[src/rtl/life_sequencer_if.sv]
// Board-side command and core-side strobe bundle for life_sequencer.
//   master : the side issuing commands and holding the life core grid
//            (drives cmd_*, grid_in; observes strobes and status)
//   slave  : the sequencer itself
// Signals:
//   cmd_load/cmd_start/cmd_stop/cmd_step  1-cycle command pulses
//   grid_in     N*N   current core grid
//   core_load   1     strobe: core copies seed into its grid
//   core_en     1     strobe: core computes next generation
//   gen_count   GEN_W generations since last load
//   state       3     IDLE=0 LOAD=1 PAUSE=2 RUN=3 HALT=4
//   halted      1     high while in HALT
//   halt_cause  2     00 none, 01 extinct, 10 still life, 11 saturated
interface life_sequencer_if #(
  parameter int unsigned N     = 10,
  parameter int unsigned GEN_W = 16
);
  logic             cmd_load;
  logic             cmd_start;
  logic             cmd_stop;
  logic             cmd_step;
  logic [N*N-1:0]   grid_in;
  logic             core_load;
  logic             core_en;
  logic [GEN_W-1:0] gen_count;
  logic [2:0]       state;
  logic             halted;
  logic [1:0]       halt_cause;

  modport master (
    output cmd_load, cmd_start, cmd_stop, cmd_step, grid_in,
    input  core_load, core_en, gen_count, state, halted, halt_cause
  );

  modport slave (
    input  cmd_load, cmd_start, cmd_stop, cmd_step, grid_in,
    output core_load, core_en, gen_count, state, halted, halt_cause
  );
endinterface

[src/rtl/life_sequencer.sv]
// Generation controller for the NxN Game-of-Life core.
// Loads the seed into the core, then advances it one generation per cmd_step
// (PAUSE) or once every TICK_DIV clocks (RUN). Counts generations since the
// last load and halts when the counter saturates.
// Optional feature macro: AUTO_HALT_EN -- when defined, the grid returned by
// the core after every generation is compared against the pre-step grid and
// the sequencer halts on extinction (cause 01) or a still life (cause 10).
// Ports:
//   clk    in  system clock, all state on the rising edge
//   reset  in  asynchronous, active-low reset
//   bus    life_sequencer_if.slave (commands in, core strobes and status out)
// Parameters: N grid edge, TICK_DIV clocks per generation in RUN (>=2),
//   DIV_W tick counter width, GEN_W generation counter width.
module life_sequencer #(
  parameter int unsigned N        = 10,
  parameter int unsigned TICK_DIV = 25_000_000,
  parameter int unsigned DIV_W    = 25,
  parameter int unsigned GEN_W    = 16
) (
  input logic             clk,
  input logic             reset,
  life_sequencer_if.slave bus
);

  typedef enum logic [2:0] {
    S_IDLE  = 3'd0,
    S_LOAD  = 3'd1,
    S_PAUSE = 3'd2,
    S_RUN   = 3'd3,
    S_HALT  = 3'd4
  } state_t;

  localparam logic [DIV_W-1:0] TICK_LAST = DIV_W'(TICK_DIV - 1);

  state_t           st;
  logic [DIV_W-1:0] tick;
  logic             core_load_q;
  logic             core_en_q;
  logic [GEN_W-1:0] gen_q;
  logic             halted_q;
  logic [1:0]       cause_q;

  logic [GEN_W-1:0] gen_next;
  logic             gen_sat;

  // Result of the post-generation grid check and the step interlock.
  logic             auto_hit;
  logic [1:0]       auto_cause;
  logic             step_block;

  always_comb begin
    gen_next = gen_q + 1'b1;
    gen_sat  = (gen_next == '1);
  end

`ifdef AUTO_HALT_EN
  logic [N*N-1:0] snapshot;
  logic           chk_pend;

  // The core updates its grid on the edge that ends the core_en cycle, so
  // grid_in during that cycle is still the pre-step grid: capture it, then
  // compare against the new grid one cycle later.
  always_ff @(posedge clk or negedge reset) begin
    if (!reset) begin
      snapshot <= '0;
      chk_pend <= 1'b0;
    end else begin
      chk_pend <= core_en_q;
      if (core_en_q) begin
        snapshot <= bus.grid_in;
      end
    end
  end

  always_comb begin
    auto_cause = 2'b00;
    if (bus.grid_in == '0) begin
      auto_cause = 2'b01;
    end else if (bus.grid_in == snapshot) begin
      auto_cause = 2'b10;
    end
    auto_hit   = chk_pend && (auto_cause != 2'b00);
    // A step landing while core_en is high would strobe during the check cycle.
    step_block = core_en_q;
  end
`else
  always_comb begin
    auto_hit   = 1'b0;
    auto_cause = 2'b00;
    step_block = 1'b0;
  end
`endif

  always_ff @(posedge clk or negedge reset) begin
    if (!reset) begin
      st          <= S_IDLE;
      tick        <= '0;
      core_load_q <= 1'b0;
      core_en_q   <= 1'b0;
      gen_q       <= '0;
      halted_q    <= 1'b0;
      cause_q     <= 2'b00;
    end else begin
      core_load_q <= 1'b0;
      core_en_q   <= 1'b0;

      if (bus.cmd_load && (st != S_LOAD)) begin
        st          <= S_LOAD;
        core_load_q <= 1'b1;
        gen_q       <= '0;
        cause_q     <= 2'b00;
        halted_q    <= 1'b0;
      end else begin
        case (st)
          S_IDLE: begin
          end

          S_LOAD: begin
            st <= S_PAUSE;
          end

          S_PAUSE: begin
            // A pending auto-halt outranks any command on the check edge.
            if (auto_hit) begin
              st       <= S_HALT;
              halted_q <= 1'b1;
              cause_q  <= auto_cause;
            end else if (bus.cmd_stop) begin
              st <= S_PAUSE;
            end else if (bus.cmd_start) begin
              st   <= S_RUN;
              tick <= '0;
            end else if (bus.cmd_step && !step_block) begin
              core_en_q <= 1'b1;
              gen_q     <= gen_next;
              if (gen_sat) begin
                st       <= S_HALT;
                halted_q <= 1'b1;
                cause_q  <= 2'b11;
              end
            end
          end

          S_RUN: begin
            if (auto_hit) begin
              st       <= S_HALT;
              halted_q <= 1'b1;
              cause_q  <= auto_cause;
            end else if (bus.cmd_stop) begin
              st <= S_PAUSE;
            end else if (tick == TICK_LAST) begin
              tick      <= '0;
              core_en_q <= 1'b1;
              gen_q     <= gen_next;
              if (gen_sat) begin
                st       <= S_HALT;
                halted_q <= 1'b1;
                cause_q  <= 2'b11;
              end
            end else begin
              tick <= tick + 1'b1;
            end
          end

          S_HALT: begin
          end

          default: begin
            st <= S_IDLE;
          end
        endcase
      end
    end
  end

  assign bus.core_load  = core_load_q;
  assign bus.core_en    = core_en_q;
  assign bus.gen_count  = gen_q;
  assign bus.state      = st;
  assign bus.halted     = halted_q;
  assign bus.halt_cause = cause_q;

endmodule

[src/flat_wrapper.sv]
// flat-port wrapper written by rule: the top's interface ports become plain ports
module life_sequencer_flat 
#(
  parameter int unsigned N        = 10,
  parameter int unsigned TICK_DIV = 25_000_000,
  parameter int unsigned DIV_W    = 25,
  parameter int unsigned GEN_W    = 16
)
  (clk, reset, bus_cmd_load, bus_cmd_start, bus_cmd_stop, bus_cmd_step, bus_grid_in, bus_core_load, bus_core_en, bus_gen_count, bus_state, bus_halted, bus_halt_cause);
  life_sequencer_if #(.N(N), .GEN_W(GEN_W)) bus_i ();
  input logic clk;
  input logic reset;
  input wire logic [$bits(bus_i.cmd_load)-1:0] bus_cmd_load;
  input wire logic [$bits(bus_i.cmd_start)-1:0] bus_cmd_start;
  input wire logic [$bits(bus_i.cmd_stop)-1:0] bus_cmd_stop;
  input wire logic [$bits(bus_i.cmd_step)-1:0] bus_cmd_step;
  input wire logic [$bits(bus_i.grid_in)-1:0] bus_grid_in;
  output wire logic [$bits(bus_i.core_load)-1:0] bus_core_load;
  output wire logic [$bits(bus_i.core_en)-1:0] bus_core_en;
  output wire logic [$bits(bus_i.gen_count)-1:0] bus_gen_count;
  output wire logic [$bits(bus_i.state)-1:0] bus_state;
  output wire logic [$bits(bus_i.halted)-1:0] bus_halted;
  output wire logic [$bits(bus_i.halt_cause)-1:0] bus_halt_cause;
  assign bus_i.cmd_load = bus_cmd_load;
  assign bus_i.cmd_start = bus_cmd_start;
  assign bus_i.cmd_stop = bus_cmd_stop;
  assign bus_i.cmd_step = bus_cmd_step;
  assign bus_i.grid_in = bus_grid_in;
  assign bus_core_load = bus_i.core_load;
  assign bus_core_en = bus_i.core_en;
  assign bus_gen_count = bus_i.gen_count;
  assign bus_state = bus_i.state;
  assign bus_halted = bus_i.halted;
  assign bus_halt_cause = bus_i.halt_cause;
  life_sequencer #(.N(N), .TICK_DIV(TICK_DIV), .DIV_W(DIV_W), .GEN_W(GEN_W)) u_core (.clk(clk), .reset(reset), .bus(bus_i));
endmodule
[config.mk]
export PLATFORM = asap7
export DESIGN_NAME = life_sequencer_flat
export DESIGN_NICKNAME = d
export VERILOG_FILES = /design/src/rtl/life_sequencer_if.sv /design/src/rtl/life_sequencer.sv /design/src/flat_wrapper.sv
export SDC_FILE = /design/constraint.sdc
export NUM_CORES = 1
export LEC_CHECK = 0
export BUFFER_PORTS_ARGS = -buffer_cell BUFx4_ASAP7_75t_R
export CAP_MARGIN = 20
export CORE_MARGIN = 2
export CORE_UTILIZATION = 40
export CORNER = WC
export DETAILED_ROUTE_END_ITERATION = 8
export GPL_ROUTABILITY_DRIVEN = 0
export PLACE_DENSITY = 0.69
export SLEW_MARGIN = 15
export SYNTH_ARGS = -nofsm -noshare
export SYNTH_HDL_FRONTEND = slang
export SYNTH_SLANG_ARGS = --single-unit
[constraint.sdc]
# times in ps, capacitances in fF
create_clock -name clk -period 728 [get_ports clk]
set_clock_uncertainty 5 [all_clocks]
set_input_delay 36.4 -clock clk [delete_from_list [all_inputs] [get_ports clk]]
set_output_delay 36.4 -clock clk [all_outputs]
set_load 1 [all_outputs]
==> results.sh <==
export IMPL_num_vias=2740
export IMPL_slew_violations=0
export IMPL_drt_iter0_drc=61
export IMPL_synth_area_um2=39.8
export IMPL_synthCells=281
export IMPL_synthDistinctLibCells=28
export IMPL_grt_use_total=0.0445
export IMPL_final_hold_viol_count=0
export IMPL_stdcell_count=426
export IMPL_nNetsFinal=460
export IMPL_synth_seq_cells=48
export IMPL_p_leak_nw=503
export IMPL_h_tree_depth=2
export IMPL_path_cells="OR4x1, NOR2x1, AND5x1, OAI21x1, BUFx2, OR4x1, OAI21x1"
export IMPL_critical_path_max_fanout=20
export IMPL_die_width_um=14.0
export IMPL_drc=0
export IMPL_rows=36
export IMPL_outcome="finished, final reports clean"
export IMPL_first_pass_iters=3
export IMPL_critPathMaxStageDelay_ps=139
export IMPL_switchingPower_mw=0.0647
export IMPL_start_util=0.415
export IMPL_avgSynthCellArea_um2=0.142
export IMPL_pwr_share_comb=0.381
export IMPL_clk_pin_slew_ps=66
export IMPL_cts_setup_buffers=0
export IMPL_routed_wl_um=713
export IMPL_avgRoutedWirePerCell_um=1.67
export IMPL_rsz0062_at_grt="false"
export IMPL_cap_violations=0
export IMPL_p_per_area_nw_per_um2=3500
export IMPL_min_path_type="input pin to async pin"
export IMPL_tns_ps=0
export IMPL_period_minus_slack_ps=596
export IMPL_placed_area_um2=45.8
export IMPL_cts_hold_buf=4
export IMPL_clock_path_buffers=2
export IMPL_place_detailed_hpwl_um=530
export IMPL_startpoint_type="flop"
export IMPL_critical_path_slowest_cell="DFFASRHQNx1"
export IMPL_core_area_um2=96.1
export IMPL_ant_nets=0
export IMPL_timing_fmax_mhz=1680
export IMPL_grt_pass1_wl_mm=1.19
export IMPL_grt_pass1_vias=2573
export IMPL_clkLatencyLatePin_ps=84
export IMPL_clockRootBuffer="BUFx2"
export IMPL_syn_to_final_growth_pct=17.5
export IMPL_power_frac_clock=0.179
export IMPL_pwr_share_seq=0.439
export IMPL_grt_max_degree=43
export IMPL_n_fill_cell=501
export IMPL_period_share=0.818
export IMPL_whs_ps=6.46
export IMPL_die_y_um=14.0
export IMPL_switching_share=0.394
export IMPL_p_int_mw=0.0988
export IMPL_cp_required_ps=775
export IMPL_cts_tree="done"
export IMPL_cp_buffers_inverters=1
export IMPL_max_slew_margin=0.249
export IMPL_yosysWarnings=1
export IMPL_cts_sinks=48
export IMPL_cp_arrival_ps=643
export IMPL_diodes=0
export IMPL_criticalPathCategory="flop to flop"
export IMPL_cp_end_kind="flop"
export IMPL_drive_gt1_frac=0.263
export IMPL_dp_cells=415
export IMPL_tightest_slew_ps=240
export IMPL_vias_per_cell=6.43
export IMPL_final_util=0.487
export IMPL_cts_buffers=5
export IMPL_dieArea_um2=195
export IMPL_grt_overflow_total=0
export IMPL_critPathTopFamily="simple AND/OR/NAND/NOR gates"
export IMPL_io_pins=130
export IMPL_ir_worst_vdd_mv=1.13
export IMPL_postLayoutCellArea_um2=46.8
export IMPL_io_buffers=29
export IMPL_ys_seq_area_frac=0.457
export IMPL_setup_violations=0
-- per-layer routing --
layer / share of wire / GRT usage / up-vias / wire length, um
M7: 0 / 0 / - / 0
M6: 0 / 0 / 0 / 0
M5: 0.021 / 0.00993 / 0 / 15
M4: 0.066 / 0.0125 / 20 / 47
M3: 0.52 / 0.0940 / 121 / 369
M2: 0.39 / 0.0983 / 1532 / 281
M1: - / - / 1067 / -
-- sequential cells by signal, indices dropped and copies added (netlist names) --
name and flops:
u_core.tick 25, u_core.bus.core_load 1, u_core.bus.halt_cause 1, u_core.bus.halted 1, u_core.bus.gen_count 16, u_core.bus.state 3
u_core.bus.core_en 1
-- through the flow --
step                power [mW]  setup slack, ps
floorplan                0.122              201
global placement         0.135              144
detailed placement       0.136              145
CTS                      0.165              130
global route             0.171              111
finish                   0.164              132
-- synth_stat cells --
master / instances / area (um2)
NOR2x1: 7 / 0.612
OR2x4: 1 / 0.117
OR4x2: 5 / 0.583
XNOR2x2: 4 / 0.642
OR5x1: 6 / 0.700
AOI211x1: 2 / 0.350
OR3x1: 34 / 2.97
AND3x1: 12 / 1.05
AND5x1: 2 / 0.233
AND3x2: 1 / 0.102
AOI21x1: 8 / 0.933
BUFx2: 15 / 1.09
OR4x1: 9 / 0.919
XOR2x2: 6 / 0.962
AO32x1: 2 / 0.233
AND4x1: 2 / 0.204
TIEHIx1: 1 / 0.0437
DFFASRHQNx1: 48 / 18.2
OAI21x1: 20 / 2.33
AO21x1: 12 / 1.05
OA21x2: 4 / 0.408
AO22x1: 3 / 0.394
INVx1: 31 / 1.36
AND2x2: 11 / 0.962
OA211x2: 7 / 0.816
NAND2x1: 15 / 1.31
BUFx6f: 2 / 0.292
OR2x2: 11 / 0.962
-- tightest hold or removal path, stage by stage --
cell and delay [ps]:
BUFx2 19, BUFx2 23, BUFx2 23, BUFx4 41
-- cell families (layout without fill, tap and decap cells) --
| group | after synthesis | in the layout | synth area share |
|---|---|---|---|
| simple gates | 116 | 116 | 0.269 |
| compound gates | 58 | 58 | 0.164 |
| flops | 48 | 48 | 0.457 |
| buf+inv | 48 | 74 | 0.0688 |
| xor+xnor | 10 | 10 | 0.0403 |
| other cells | 1 | 48 | 0.00110 |
-- layout by cell type (no fill, tap or decap), types with 8 or more instances in the layout --
cell	synthesis	final
AND2x2	11	11
AND3x1	12	12
AO21x1	12	12
AOI21x1	8	8
BUFx2	15	11
BUFx4	0	29
DFFASRHQNx1	48	48
INVx1	31	31
NAND2x1	15	15
OAI21x1	20	20
OR2x2	11	11
OR3x1	34	34
OR4x1	9	9
TIEHIx1	1	48
-- final cells by class --
class / instances / area [um2] / share of cell area
clock buffer: 6 / 0.569 / 0.0121
clock inverter: 1 / 0.0875 / 0.00187
inverter: 31 / 1.36 / 0.0290
multi-input combinational: 184 / 18.9 / 0.403
sequential: 48 / 18.2 / 0.389
tap: 72 / 2.10 / 0.0449
tie: 48 / 2.10 / 0.0449
timing repair buffer: 36 / 3.54 / 0.0757
-- final timing paths --
| path | startpoint | end | slack [ps] | cells after the start |
|---|---|---|---|---|
| worst max-delay path | u_core.tick[0] | u_core.bus.gen_count[12] | 132 | 7 |
| worst min-delay path | reset | u_core.tick[22] | 6 | 4 |
| worst max register to register | u_core.tick[0] | u_core.bus.gen_count[12] | 132 | 7 |
| worst min register to register | u_core.bus.halted | u_core.bus.halted | 77 | 1 |
| max in group asynchronous | reset | u_core.tick[14] | 611 | 5 |
| min in group clk | bus_cmd_start | u_core.bus.state[1] | 13 | 4 |
-- power groups by stage --
stage          Sequential, mW  Combinational, mW  Clock, mW
5_1_grt                0.0734             0.0660     0.0317
4_1_cts                0.0720             0.0628     0.0304
3_3_place_gp           0.0733             0.0617          0
3_5_place_dp           0.0734             0.0622          0
2_1_floorplan          0.0704             0.0516          0
6_report               0.0720             0.0625     0.0294
Power figures use the tool's default switching activity.
